The PDK used here is IHP SG13G2 with a modified .lib file: the timing, capacitance and power values were changed, while the .lef, .gds and wire RC files are unchanged. All results below are for the modified .lib, and differ from what the original PDK gives.

==> config.mk <==
export PLATFORM = ihp-sg13g2
export DESIGN_NAME = jtframe_sdram_share2
export DESIGN_NICKNAME = d
export VERILOG_FILES = /design/src/rtl/jtframe_sdram_share2.sv
export SDC_FILE = /design/constraint.sdc
export NUM_CORES = 1
export LEC_CHECK = 0
export BUFFER_PORTS_ARGS = -buffer_cell sg13g2_buf_2
export CAP_MARGIN = 0
export CORE_MARGIN = 20
export CORE_UTILIZATION = 50
export CTS_BUF_LIST = sg13g2_buf_2
export DETAILED_ROUTE_END_ITERATION = 8
export LIB_FILES = /design/modified/sg13g2_stdcell_typ_1p20V_25C.lib
export PLACE_DENSITY_LB_ADDON = 0.08
export SETUP_SLACK_MARGIN = 0.3
export SYNTH_ARGS = -nofsm -noshare
export SYNTH_HDL_FRONTEND = slang
export SYNTH_SLANG_ARGS = --single-unit
==> constraint.sdc <==
create_clock -name clk -period 0.8 [get_ports clk]
set_input_delay 0.08 -clock clk [delete_from_list [all_inputs] [get_ports clk]]
set_output_delay 0.08 -clock clk [all_outputs]
set_load 0.005 [all_outputs]
==> src/rtl/jtframe_sdram_share2.sv <==
// Two-master arbiter in front of one SDRAM controller bank port.
// Master A has priority; a starvation counter makes sure B is eventually served.
//
// state   | meaning
// IDLE    | no transfer; arbitrate and latch the winner's request
// REQ     | request on the bus, waiting for sdram_ack
// WAIT    | request accepted, waiting for data_rdy
module jtframe_sdram_share2 #(
  parameter int SDRAMW = 22,
  parameter int STARVE = 4
) (
  input  logic              clk,
  input  logic              rst,

  input  logic              a_rd,
  input  logic              a_wr,
  input  logic [SDRAMW-1:0] a_addr,
  input  logic [15:0]       a_din,
  input  logic [1:0]        a_wrmask,
  output logic              a_ack,
  output logic              a_rdy,
  output logic              a_dst,

  input  logic              b_rd,
  input  logic              b_wr,
  input  logic [SDRAMW-1:0] b_addr,
  input  logic [15:0]       b_din,
  input  logic [1:0]        b_wrmask,
  output logic              b_ack,
  output logic              b_rdy,
  output logic              b_dst,

  output logic              sdram_rd,
  output logic              sdram_wr,
  output logic [SDRAMW-1:0] sdram_addr,
  output logic [15:0]       data_write,
  output logic [1:0]        sdram_wrmask,
  input  logic              sdram_ack,
  input  logic              data_rdy,
  input  logic              data_dst
);

  localparam logic [1:0] ST_IDLE = 2'd0;
  localparam logic [1:0] ST_REQ  = 2'd1;
  localparam logic [1:0] ST_WAIT = 2'd2;

  localparam logic [3:0] STARVE_L = 4'(STARVE);

  logic [1:0]        st;
  logic              grant_a;
  logic              grant_b;
  logic [3:0]        starve_cnt;

  logic              req_a;
  logic              req_b;
  logic              pick_a;
  logic              pick_b;
  logic              win_rd;
  logic              win_wr;
  logic [SDRAMW-1:0] win_addr;
  logic [15:0]       win_din;
  logic [1:0]        win_mask;
  logic              in_req;
  logic              in_wait;
  logic              done;

  assign req_a  = a_rd | a_wr;
  assign req_b  = b_rd | b_wr;
  assign pick_b = req_b && (!req_a || starve_cnt == STARVE_L);
  assign pick_a = req_a && !pick_b;

  always_comb begin
    win_rd   = 1'b0;
    win_wr   = 1'b0;
    win_addr = a_addr;
    win_din  = a_din;
    win_mask = a_wrmask;
    if (pick_b) begin
      win_rd   = b_rd;
      win_wr   = b_wr;
      win_addr = b_addr;
      win_din  = b_din;
      win_mask = b_wrmask;
    end else if (pick_a) begin
      win_rd   = a_rd;
      win_wr   = a_wr;
    end
  end

  always_ff @(posedge clk) begin
    if (rst) begin
      st           <= ST_IDLE;
      grant_a      <= 1'b0;
      grant_b      <= 1'b0;
      starve_cnt   <= 4'd0;
      sdram_rd     <= 1'b0;
      sdram_wr     <= 1'b0;
      sdram_addr   <= '0;
      data_write   <= 16'd0;
      sdram_wrmask <= 2'b11;
    end else begin
      case (st)
        ST_IDLE: begin
          if (pick_a || pick_b) begin
            grant_a      <= pick_a;
            grant_b      <= pick_b;
            sdram_addr   <= win_addr;
            data_write   <= win_din;
            // write wins when a master raises both rd and wr
            sdram_wr     <= win_wr;
            sdram_rd     <= win_rd & ~win_wr;
            sdram_wrmask <= win_wr ? win_mask : 2'b11;
            st           <= ST_REQ;
            if (pick_a && req_b)
              starve_cnt <= (starve_cnt == STARVE_L) ? starve_cnt : starve_cnt + 4'd1;
            else
              starve_cnt <= 4'd0;
          end
        end
        ST_REQ: begin
          if (sdram_ack) begin
            sdram_rd <= 1'b0;
            sdram_wr <= 1'b0;
            if (data_rdy) begin
              grant_a <= 1'b0;
              grant_b <= 1'b0;
              st      <= ST_IDLE;
            end else begin
              st      <= ST_WAIT;
            end
          end
        end
        ST_WAIT: begin
          if (data_rdy) begin
            grant_a <= 1'b0;
            grant_b <= 1'b0;
            st      <= ST_IDLE;
          end
        end
        default: begin
          grant_a  <= 1'b0;
          grant_b  <= 1'b0;
          sdram_rd <= 1'b0;
          sdram_wr <= 1'b0;
          st       <= ST_IDLE;
        end
      endcase
    end
  end

  // completion can coincide with the ack cycle when the controller is fast
  assign in_req  = (st == ST_REQ);
  assign in_wait = (st == ST_WAIT);
  assign done    = (in_req & sdram_ack & data_rdy) | (in_wait & data_rdy);

  assign a_ack = in_req & sdram_ack & grant_a;
  assign b_ack = in_req & sdram_ack & grant_b;
  assign a_rdy = done & grant_a;
  assign b_rdy = done & grant_b;
  assign a_dst = in_wait & data_dst & grant_a;
  assign b_dst = in_wait & data_dst & grant_b;

endmodule

==> ihp-sg13g2_excerpts/config.mk <==
# Some lines of ihp-sg13g2/config.mk
# The design's config.mk overrides what is set with ?=.
export DONT_USE_CELLS += \
sg13g2_lgcp_1 \
sg13g2_sighold \
sg13g2_slgcp_1 \
sg13g2_dfrbp_2
export IO_PLACER_V ?= Metal2
export IO_PLACER_H ?= Metal3
export MIN_ROUTING_LAYER    ?= Metal2
export MAX_ROUTING_LAYER    ?= Metal5
==> ihp-sg13g2_excerpts/tech.lef <==
# Some lines of ihp-sg13g2/lef/sg13g2_tech.lef
LAYER Metal1
  TYPE ROUTING ;
  DIRECTION HORIZONTAL ;
  PITCH 0.42 ;
  WIDTH 0.16 ;
END Metal1
LAYER Metal2
  TYPE ROUTING ;
  DIRECTION VERTICAL ;
  PITCH 0.48 ;
  WIDTH 0.20 ;
END Metal2
LAYER Metal3
  TYPE ROUTING ;
  DIRECTION HORIZONTAL ;
  PITCH 0.42 ;
  WIDTH 0.20 ;
END Metal3
LAYER Metal4
  TYPE ROUTING ;
  DIRECTION VERTICAL ;
  PITCH 0.48 ;
  WIDTH 0.20 ;
END Metal4
LAYER Metal5
  TYPE ROUTING ;
  DIRECTION HORIZONTAL ;
  PITCH 0.42 ;
  WIDTH 0.20 ;
END Metal5
# Some lines of ihp-sg13g2/lef/sg13g2_stdcell.lef
SITE CoreSite
  CLASS CORE ;
  SIZE 0.48 BY 3.78 ;
END CoreSite
==> ihp-sg13g2_excerpts/setRC.tcl <==
# Some lines of ihp-sg13g2/setRC.tcl
# kohm/um and pF/um, for estimates until the routed wires are extracted.
set_layer_rc -layer Metal2 -resistance 2.53519E-03 -capacitance 1.69121E-04
set_layer_rc -layer Metal3 -resistance 1.54329E-03 -capacitance 1.82832E-04
set_layer_rc -layer Metal4 -resistance 6.31424E-04 -capacitance 1.66454E-04
set_layer_rc -layer Metal5 -resistance 6.84051E-04 -capacitance 8.57431E-05
set_wire_rc -signal -resistance 2.07259E-03 -capacitance 1.73072E-04
set_wire_rc -clock -resistance 2.48603E-03 -capacitance 1.44812E-04
==> ihp-sg13g2_excerpts/modified/cells.lib <==
/* modified .lib: these are not the original PDK's values */
/* An excerpt, not the whole library; the values are the modified ones that the flow read. It holds,
   for a selection of cell families, the type with the most instances after synthesis. Some cells of
   the worst setup path after layout are included. Delay tables are given for some arcs of that
   path, cut to the rows and columns near its slews and loads. Where several tables fit an arc's
   edges, the slowest sets its delay; tables that set no delay on this path are left out. Further
   tables are examples, with their first few index points only. Everything else is left out. */
/* /design/modified/sg13g2_stdcell_typ_1p20V_25C.lib (modified) */
library (sg13g2_stdcell_typ_1p20V_25C) {
  delay_model : table_lookup;
  capacitive_load_unit (1,pf);
  leakage_power_unit : "1pW";
  time_unit : "1ns";
  voltage_unit : "1V";
  nom_voltage : 1.2;
  power_lut_template (POWER_7x7ds1) {
    variable_1 : input_transition_time;
    variable_2 : total_output_net_capacitance;
  }
  lu_table_template (TIMING_DELAY_7x7ds1) {
    variable_1 : input_net_transition;
    variable_2 : total_output_net_capacitance;
  }
  power_lut_template (passive_POWER_7x1ds1) {
    variable_1 : input_transition_time;
  }
  cell (sg13g2_a21oi_1) {
    area : 9.072;
    cell_leakage_power : 70.9757;
    pin (Y) {
      direction : "output";
      function : "!((A1*A2)+B1)";
    }
    pin (A1) {
      direction : "input";
      capacitance : 0.00328517;
    }
    pin (A2) {
      direction : "input";
      capacitance : 0.00332394;
    }
    pin (B1) {
      direction : "input";
      capacitance : 0.00313734;
    }
  }
  cell (sg13g2_a21oi_2) {
    area : 14.5152;
    pin (Y) {
      direction : "output";
      function : "!((A1*A2)+B1)";
      timing () {
        related_pin : "B1";
        timing_sense : negative_unate;
        timing_type : combinational;
        when : "(A1 * !A2)";
        cell_rise (TIMING_DELAY_7x7ds1) {
          index_1 ("0.0186, 0.0966, 0.174");
          index_2 ("0.001, 0.0468, 0.078");
          values ( \
            "0.0205016, 0.090371, 0.136543", \
            "0.0336877, 0.108341, 0.154633", \
            "0.0413961, 0.125631, 0.17246" \
          );
        }
      }
    }
    pin (A1) {
      direction : "input";
      capacitance : 0.00633621;
    }
    pin (A2) {
      direction : "input";
      capacitance : 0.00662751;
    }
    pin (B1) {
      direction : "input";
      capacitance : 0.00614772;
    }
  }
  cell (sg13g2_and2_1) {
    area : 9.072;
    cell_leakage_power : 89.4465;
    pin (X) {
      direction : "output";
      function : "(A*B)";
      timing () {
        related_pin : "A";
        timing_sense : positive_unate;
        timing_type : combinational;
        cell_rise (TIMING_DELAY_7x7ds1) {
          index_1 ("0.0186, 0.0966, 0.174");
          index_2 ("0.001, 0.0234, 0.039");
          values ( \
            "0.0404415, 0.0824, 0.109059", \
            "0.0600772, 0.102629, 0.129242", \
            "0.0729627, 0.116019, 0.142769" \
          );
        }
      }
    }
    pin (A) {
      direction : "input";
      capacitance : 0.00239001;
    }
    pin (B) {
      direction : "input";
      capacitance : 0.00238395;
    }
  }
  cell (sg13g2_buf_1) {
    area : 7.2576;
    cell_leakage_power : 69.4997;
    pin (X) {
      direction : "output";
      function : "A";
    }
    pin (A) {
      direction : "input";
      capacitance : 0.00276134;
    }
  }
  cell (sg13g2_buf_8) {
    area : 23.5872;
    pin (X) {
      direction : "output";
      function : "A";
      timing () {
        related_pin : "A";
        timing_sense : positive_unate;
        timing_type : combinational;
        cell_rise (TIMING_DELAY_7x7ds1) {
          index_1 ("0.0186, 0.0966");
          index_2 ("0.001, 0.1872");
          values ( \
            "0.03017, 0.0695039", \
            "0.0505864, 0.0905553" \
          );
        }
      }
    }
    pin (A) {
      direction : "input";
      capacitance : 0.0104503;
    }
  }
  cell (sg13g2_dfrbpq_1) {
    area : 48.9888;
    cell_leakage_power : 387.992;
    pin (Q) {
      direction : "output";
      function : "IQ";
    }
    pin (CLK) {
      direction : "input";
      capacitance : 0.00249271;
      internal_power () {
        rise_power (passive_POWER_7x1ds1) {
          index_1 ("0.0186, 0.0966");
          values ( \
            "0.0163493, 0.0157775" \
          );
        }
      }
    }
    pin (D) {
      direction : "input";
      capacitance : 0.00127766;
    }
    pin (RESET_B) {
      direction : "input";
      capacitance : 0.00457799;
    }
    ff (IQ,IQN) {
      clear : "RESET_B'";
      clocked_on : "CLK";
      next_state : "D";
    }
  }
  cell (sg13g2_dfrbpq_2) {
    area : 50.8032;
    pin (Q) {
      direction : "output";
      function : "IQ";
      timing () {
        related_pin : "CLK";
        timing_sense : non_unate;
        timing_type : rising_edge;
        cell_fall (TIMING_DELAY_7x7ds1) {
          index_1 ("0.0186, 0.0966");
          index_2 ("0.001, 0.0468");
          values ( \
            "0.0900698, 0.123751", \
            "0.110361, 0.144004" \
          );
        }
      }
    }
    pin (CLK) {
      direction : "input";
      capacitance : 0.00250115;
    }
    pin (D) {
      direction : "input";
      capacitance : 0.00128095;
    }
    pin (RESET_B) {
      direction : "input";
      capacitance : 0.00461765;
    }
    ff (IQ,IQN) {
      clear : "RESET_B'";
      clocked_on : "CLK";
      next_state : "D";
    }
  }
  cell (sg13g2_inv_1) {
    area : 5.4432;
    cell_leakage_power : 41.5821;
    pin (Y) {
      direction : "output";
      function : "!(A)";
      timing () {
        related_pin : "A";
        timing_sense : negative_unate;
        timing_type : combinational;
        cell_rise (TIMING_DELAY_7x7ds1) {
          index_1 ("0.0186, 0.0966");
          index_2 ("0.001, 0.0234");
          values ( \
            "0.0176856, 0.0730113", \
            "0.0342567, 0.109546" \
          );
        }
      }
      internal_power () {
        related_pin : "A";
        rise_power (POWER_7x7ds1) {
          index_1 ("0.0186, 0.0966");
          index_2 ("0.001, 0.0234");
          values ( \
            "0.00147282, 0.00189395", \
            "0.00147238, 0.00165952" \
          );
        }
      }
    }
    pin (A) {
      direction : "input";
      capacitance : 0.00246601;
    }
  }
  cell (sg13g2_mux2_1) {
    area : 18.144;
    cell_leakage_power : 140.413;
    pin (X) {
      direction : "output";
      function : "(!S*A0)+(S*A1)";
      timing () {
        related_pin : "A0";
        timing_sense : positive_unate;
        timing_type : combinational;
        cell_rise (TIMING_DELAY_7x7ds1) {
          index_1 ("0.0186, 0.0966");
          index_2 ("0.001, 0.0234, 0.039");
          values ( \
            "0.0404365, 0.076582, 0.0993018", \
            "0.0586134, 0.0949291, 0.117698" \
          );
        }
      }
      internal_power () {
        related_pin : "S";
        rise_power (POWER_7x7ds1) {
          index_1 ("0.0186, 0.0966, 0.174");
          index_2 ("0.001, 0.0234, 0.039");
          values ( \
            "0.00889523, 0.00926822, 0.00929517", \
            "0.00880572, 0.0091598, 0.00921703", \
            "0.00877515, 0.00905984, 0.0091202" \
          );
        }
      }
    }
    pin (A0) {
      direction : "input";
      capacitance : 0.0025303;
    }
    pin (A1) {
      direction : "input";
      capacitance : 0.002625;
    }
    pin (S) {
      direction : "input";
      capacitance : 0.00459578;
    }
  }
  cell (sg13g2_nand3_1) {
    area : 9.072;
    cell_leakage_power : 35.7458;
    pin (Y) {
      direction : "output";
      function : "!(A*B*C)";
      timing () {
        related_pin : "A";
        timing_sense : negative_unate;
        timing_type : combinational;
        cell_rise (TIMING_DELAY_7x7ds1) {
          index_1 ("0.0186, 0.0966");
          index_2 ("0.001, 0.0234, 0.039");
          values ( \
            "0.0140902, 0.049163, 0.0729443", \
            "0.0271118, 0.0728024, 0.0973484" \
          );
        }
      }
    }
    pin (A) {
      direction : "input";
      capacitance : 0.00264939;
    }
    pin (B) {
      direction : "input";
      capacitance : 0.00276873;
    }
    pin (C) {
      direction : "input";
      capacitance : 0.00274084;
    }
  }
  cell (sg13g2_nor2_1) {
    area : 7.2576;
    cell_leakage_power : 71.3142;
    pin (Y) {
      direction : "output";
      function : "!(A+B)";
    }
    pin (A) {
      direction : "input";
      capacitance : 0.00374004;
    }
    pin (B) {
      direction : "input";
      capacitance : 0.00359044;
    }
  }
  cell (sg13g2_nor2_2) {
    area : 10.8864;
    pin (Y) {
      direction : "output";
      function : "!(A+B)";
      timing () {
        related_pin : "B";
        timing_sense : negative_unate;
        timing_type : combinational;
        cell_rise (TIMING_DELAY_7x7ds1) {
          index_1 ("0.0186, 0.0966");
          index_2 ("0.001, 0.0234");
          values ( \
            "0.0288866, 0.092365", \
            "0.047974, 0.123915" \
          );
        }
      }
    }
    pin (A) {
      direction : "input";
      capacitance : 0.00713808;
    }
    pin (B) {
      direction : "input";
      capacitance : 0.00689331;
    }
  }
  cell (sg13g2_o21ai_1) {
    area : 9.072;
    cell_leakage_power : 98.7792;
    pin (Y) {
      direction : "output";
      function : "!((A1+A2)*B1)";
      timing () {
        related_pin : "A2";
        timing_sense : negative_unate;
        timing_type : combinational;
        cell_fall (TIMING_DELAY_7x7ds1) {
          index_1 ("0.0186, 0.0966");
          index_2 ("0.001, 0.0234, 0.039");
          values ( \
            "0.0381427, 0.129663, 0.191924", \
            "0.0606886, 0.163679, 0.226744" \
          );
        }
      }
    }
    pin (A1) {
      direction : "input";
      capacitance : 0.003911;
    }
    pin (A2) {
      direction : "input";
      capacitance : 0.0038751;
    }
    pin (B1) {
      direction : "input";
      capacitance : 0.00372317;
    }
  }
  cell (sg13g2_or2_1) {
    area : 9.072;
    cell_leakage_power : 74.6817;
    pin (X) {
      direction : "output";
      function : "(A+B)";
      timing () {
        related_pin : "A";
        timing_sense : positive_unate;
        timing_type : combinational;
        cell_fall (TIMING_DELAY_7x7ds1) {
          index_1 ("0.0186, 0.0966, 0.174");
          index_2 ("0.001, 0.0234");
          values ( \
            "0.0676917, 0.114884", \
            "0.0891242, 0.136917", \
            "0.104094, 0.153116" \
          );
        }
      }
    }
    pin (A) {
      direction : "input";
      capacitance : 0.00202437;
    }
    pin (B) {
      direction : "input";
      capacitance : 0.00188364;
    }
  }
  cell (sg13g2_tiehi) {
    area : 7.2576;
    cell_leakage_power : 27.8717;
    pin (L_HI) {
      direction : "output";
      function : "1";
    }
  }
  cell (sg13g2_xnor2_1) {
    area : 14.5152;
    cell_leakage_power : 175.29;
    pin (Y) {
      direction : "output";
      function : "!(A^B)";
      timing () {
        related_pin : "A";
        timing_sense : non_unate;
        timing_type : combinational;
        cell_rise (TIMING_DELAY_7x7ds1) {
          index_1 ("0.0186, 0.0966");
          index_2 ("0.001, 0.0234, 0.039");
          values ( \
            "0.0353575, 0.12117, 0.179626", \
            "0.0532596, 0.142079, 0.200771" \
          );
        }
      }
    }
    pin (A) {
      direction : "input";
      capacitance : 0.00590288;
    }
    pin (B) {
      direction : "input";
      capacitance : 0.00534273;
    }
  }
}
The following results are with the modified .lib, not the original.
# == Word level (Yosys, flattened, before mapping) ==
# Cells that the tools add are included.
# op_classes
addsub,1
n_eq_ne,7
n_mux,28
bitwise,16
n_reduce_logical,13
# ops
cell,count
22-bit 2-to-1 mux,1
16-bit 2-to-1 mux,1
1-bit 2-to-1 mux,13
2-bit 2-to-1 mux,6
1-bit one-hot mux with 3 select lines,4
1-bit bitwise AND,11
3-bit AND reduction,3
4-bit 2-to-1 mux,2
"2-bit != test, second input constant",4
2-bit one-hot mux with 3 select lines,1
"4-bit by 1-bit adder with 4-bit output, second input constant",1
"4-bit by 3-bit == test with 1-bit output, second input constant",1
2-bit AND reduction,2
1-bit logical AND,3
1-bit bitwise OR,3
"2-bit by 1-bit == test with 1-bit output, second input constant",1
"2-bit == test, second input constant",1
1-bit logical NOT,2
2-bit logical NOT,1
1-bit logical OR,2
1-bit NOT,2
# word_totals
regBits,50
input_bits,89
out_inout_bits,48
wordCells,74

# == Logic depth before layout (Yosys ltp) ==
# logic_depth
ltp_word,12
mapped_depth,7

# == Worst setup path before layout ==
# OpenSTA, ideal clock, no wires.
# synth_path
path_type,register to register
startpoint,register starve_cnt[2]
endpoint,register data_write[15]
setup_ps,63
arrival_time_ps,562
slack_ps,175
stages_incl_launch_ff,8
n_path_buf,2
path_cell_list,dfrbpq_1 -> nor2b_1 -> a21oi_1 -> a21oi_2 -> buf_2 -> buf_8 -> mux2_1 -> a21oi_1
# synth_between
elab_chain_cells,7
elab_cells_between_ends,8
classes_between,eq/ne: 1; mux: 1; reduce/logical: 6
# synth_lines
item,line,rtl
start: declaration,52,logic [3:0] starve_cnt;
start signal: assignment,115,starve_cnt <= (starve_cnt == STARVE_L) ? starve_cnt : starve_cnt + 4'd1;
4-bit by 3-bit == test with 1-bit output (*),69,assign pick_b = req_b && (!req_a || starve_cnt == STARVE_L);
1-bit logical OR (*),69,
1-bit logical AND (*),69,
1-bit logical NOT,70,assign pick_a = req_a && !pick_b;
1-bit logical AND,70,
1-bit logical OR,104,if (pick_a || pick_b) begin
2-bit AND reduction (no line),-,
end signal: assignment,108,data_write <= win_din;
end: declaration,36,"output logic [15:0] data_write,"
# Every way passes the cells marked *; elsewhere a longest branch is shown, timed or not.
# A chain may end at the register's enable or synchronous reset.

# == Worst setup path in the final report ==
# layout_path
startpoint,register st[0]
endpoint,register sdram_addr[16]
# layout_between
elab_chain_cells,2
# layout_lines
item,line,rtl
start: declaration,49,logic [1:0] st;
start signal: assignment,92,st <= ST_IDLE;
start signal: assignment,113,st <= ST_REQ;
start signal: assignment,127,st <= ST_IDLE;
2-bit logical NOT,102,case (st)
2-bit AND reduction (no line),-,
end signal: assignment,107,sdram_addr <= win_addr;
end: declaration,35,"output logic [SDRAMW-1:0] sdram_addr,"
# No other way between the ends.

# == The excerpt's cells in the synthesized netlist ==
# synth_cell_usage
lib_cell,count,area_um2
inv_1,84,457.2
dfrbpq_1,50,2449.4
a21oi_1,48,435.5
o21ai_1,43,390.1
mux2_1,39,707.6
buf_1,13,94.3
nor2_1,11,79.8
and2_1,5,45.4
nand3_1,4,36.3
or2_1,4,36.3
xnor2_1,2,29.0
buf_8,1,23.6
a21oi_2,1,14.5
tiehi,1,7.3
types not in the excerpt (12),30,335.6
total,336,5141.9

# == Slew, load and delay along the final worst setup path ==
# Loads are pin plus wire capacitance. Wire resistance can move a delay away from a plain table lookup.
# layout_launch
path_type,register to register
launch_clock_arrival_ns,0.1316
# layout_arcs
lib_cell,arc,edge_in_out,input_wire_delay_ns,in_slew_ns,fanout,load_pF,arc_delay_ns
dfrbpq_2,CLK to Q,rise to fall,0.0000,0.0388,4,0.0209,0.1098
or2_1,A to X,fall to fall,0.0004,0.0242,2,0.0157,0.1001
nor2_2,B to Y,fall to rise,0.0002,0.0471,2,0.0109,0.0660
buf_4,A to X,rise to rise,0.0001,0.0601,5,0.0352,0.0652
buf_8,A to X,rise to rise,0.0005,0.0276,6,0.0518,0.0428
buf_2,A to X,rise to rise,0.0011,0.0206,3,0.0191,0.0457
o21ai_1,A2 to Y,rise to fall,0.0001,0.0264,1,0.0094,0.0752
a21oi_2,B1 to Y,fall to rise,0.0001,0.0737,1,0.0072,0.0397
# layout_path_end
arrival_time_ns,0.6789
required_ns,0.8689
slack_ns,0.1900

The following results are with the modified .lib, not the original.
==> key figures <==
Die
  – Initial core utilization: 51.9%
  – Placeable core region: 9910 um^2
  – Cell Rows: 26
  – Die Span Y: 141 um
  – Ports: 137
  – Tap cells: 0
  – Die Span X: 141 um
  – Die area: 20000 um^2

Power and ir drop
  – PD cells: 998 nW/um^2
  – Pleak: 116 nW
  – Peak supply drop: 10900 uV

CTS
  – Clk root buf: buf_2
  – Inserted Clock Buffers: 9
  – Clock sink count: 50
  – Hold-fix buffers at CTS: 0
  – Clk buf depth: 2
  – CTS H-Tree Depth: 3
  – Clock-pin slew on the worst setup and hold paths: 40 ps
  – CTS tree: built
  – Clk Latency, worst-skew pair: 130 ps

Finish
  – # diodes: 0
  – FILL cells: 465
  – Commonest non-fill, non-tap cell in the layout: buf_2
  – Layout cell share with drive strength beyond 1: 34.3%
  – Area Growth Syn to Fin: 45.4%
  – Nets: 663
  – Commonest non-fill, non-tap cells in the layout: 160 x buf_2, 89 x inv_1, 50 x tiehi, 45 x dfrbpq_1, 43 x o21ai_1

Place
  – GPL Wtd Cong: 0.550
  – Final HPWL DP: 9710 um
  – Port buffer count: 136
  – Pre-CTS WS: 70.2 ps

GRT
  – Total gr overflow: 0
  – Total track usage: 8.29%
  – First-pass GRT wire length: 18400 um
  – Antenna violations before repair: 0
  – Vias in the first global route: 2890
  – Pin count of the biggest net entering global routing: 9

Drt
  – DRT Wirelength: 12200 um
  – Vias per std cell: 4.84
  – Drt drc: 0
  – ANT nets after route: 0
  – Post-DR wirelength/cell: 21.2 um
  – DR vias: 2800
  – 1st-pass router iterations: 4
  – Drt initial violations: 199

Worst setup path
  – FF-to-FF Start: st[0]
  – Crit path buffers/inverters: 3
  – CP Cell Sequence: or2_1 > nor2_2 > buf_4 > buf_8 > buf_2 > o21ai_1 > a21oi_2
  – Endpoint type of the worst setup path: register
  – Crit Path Category: register to register
  – Arrival @ worst endpoint: 680 ps
  – Crit Path Max Fanout: 6
  – Worst setup SP type: register
  – R2R Setup Slk: 190 ps
  – Worst path slowest cell: dfrbpq_2
  – Reg-to-reg endpoint: sdram_addr[16]
  – Crit-path max cell delay: 110 ps
  – Critical Path RT: 870 ps
  – CP delay by family, top: simple AND/OR/NAND/NOR gates
  – Worst R2R Path Depth: 7

Hold path
  – Min-Delay Startpoint: data_rdy
  – Worst Hold Depth: 4
  – Hold crit path type: input port to register
  – Hold endpoint: st[1]

Timing
  – Unrepaired setup endpoints after global routing: yes
  – Max-fanout violation count: 0
  – Slew @ Worst Pin: 151 ps
  – Max-slew headroom: 94.0%
  – Final WS setup: 190 ps
  – Tcrit/Tclk final: 76.3%
  – Min cycle time layout: 610 ps
  – Clock skew: 4.16 ps
  – # setup viols final: 0
  – Final Max Slew Viols: 0
  – Fmax: 1640 MHz
  – Hold Vio Cnt, Final: 0
  – Sum Neg Setup Slack: 0 ps

Run status
  – Status: completed

Synth
  – Sequential share of the synthesized area: 47.6%
  – Warnings, synthesis: 1
  – Cells after Synth: 336
  – Synth Register Bits: 50
  – Mapped cell area: 5140 um^2
  – Main synth FF type: dfrbpq_1
  – Synth cell types: 26
  – Post-Syn Area per Cell: 15.3 um^2

Flow run
  – Max-cap violation count: 0
[final cells by class]
cell class              instances  area (um^2)  share of cell area [%]
clock buffers                   9         81.6                    1.09
clock inverters                 6         32.7                   0.437
inverters                      84          463                    6.19
multi-input cells             181         2120                    28.4
flip-flops and latches         50         2460                    32.9
tie cells                      50          363                    4.85
repair buffers                198         1960                    26.2
[power by group]
| part | internal [mW] | switching [mW] |
|---|---|---|
| Combinational | 0.667 | 0.513 |
| Sequential | 5.42 | 0.0972 |
| Clock | 0.269 | 0.495 |
| Total | 6.36 | 1.11 |
[cells in the mapped netlist (3+ instances only)]
cell       n  area share (%)
a22oi_1    3            0.63
nor2_1    11             1.6
nand3_1    4            0.71
or2_1      4            0.71
buf_1     13             1.8
and3_1     4            0.99
buf_2      6             1.1
dfrbpq_1  50              48
a21oi_1   48             8.5
inv_1     84             8.9
mux2_1    39              14
and2_1     5            0.88
nand2_1    3            0.42
o21ai_1   43             7.6
[sequential cells by signal, summed over array words and instances (netlist names)]
signal,cells
grant_b,1
starve_cnt,4
sdram_wrmask,2
sdram_addr,22
sdram_rd,1
grant_a,1
sdram_wr,1
data_write,16
st,2
[per-stage QoR]
stage | cells | power, mW | cell area [um^2] | hold slack, ps | utilization (%)
6_report | 578 | 7.46 | 7480 | 69.0 | 75.5
5_1_grt | 578 | 7.69 | 7480 | 55.9 | 75.5
4_1_cts | 572 | 7.41 | 7350 | 57.2 | 74.2
3_5_place_dp | 536 | 6.56 | 6890 | 150 | 69.5
3_3_place_gp | 536 | 6.52 | 6890 | 148 | 69.5
2_1_floorplan | 385 | 6.07 | 5540 | 142 | -
[per-layer routing]
metal   global-route usage, %  routed length (um)  vias to the layer above
Metal5                      0                   0                        -
Metal4                      0                 293                        0
Metal3                   12.3                5130                       54
Metal2                   22.2                6810                     1199
Metal1                      -                   -                     1547
[worst max path at each step]
stage	from	cells past startpoint	slack, ps	to
floorplan	a_rd	7	230	starve_cnt[3]
global placement	a_rd	8	90	sdram_addr[17]
detailed placement	a_rd	7	70	data_write[11]
CTS	starve_cnt[2]	8	220	sdram_addr[12]
global route	st[1]	7	150	sdram_addr[20]
finish	st[0]	7	190	sdram_addr[16]
[worst register-to-register path, delay by kind of cell, from the launching register on]
kind,cells,stage delay [ps]
buf+inv,3,160
simple gates,2,170
flops,1,110
compound gates,2,120
[cell families (layout without fill, tap and decap cells)]
logic type / count (synthesis) / after routing / synth area share, %
multiplexers: 39 / 39 / 13.8
flip-flops: 50 / 50 / 47.6
other: 1 / 50 / 0.141
AO/OA/AOI/OAI: 96 / 96 / 17.2
buffers and inverters: 104 / 297 / 12.2
XOR/XNOR: 4 / 4 / 1.13
AND/OR/NAND/NOR: 42 / 42 / 7.87
[what timing repair did]
item	in CTS	in global routing
endpoints found under the setup margin	54	54
pin swaps	37	16
setup buffers	21	6
resized for setup	38	14
(Power assumes the default switching activity.)
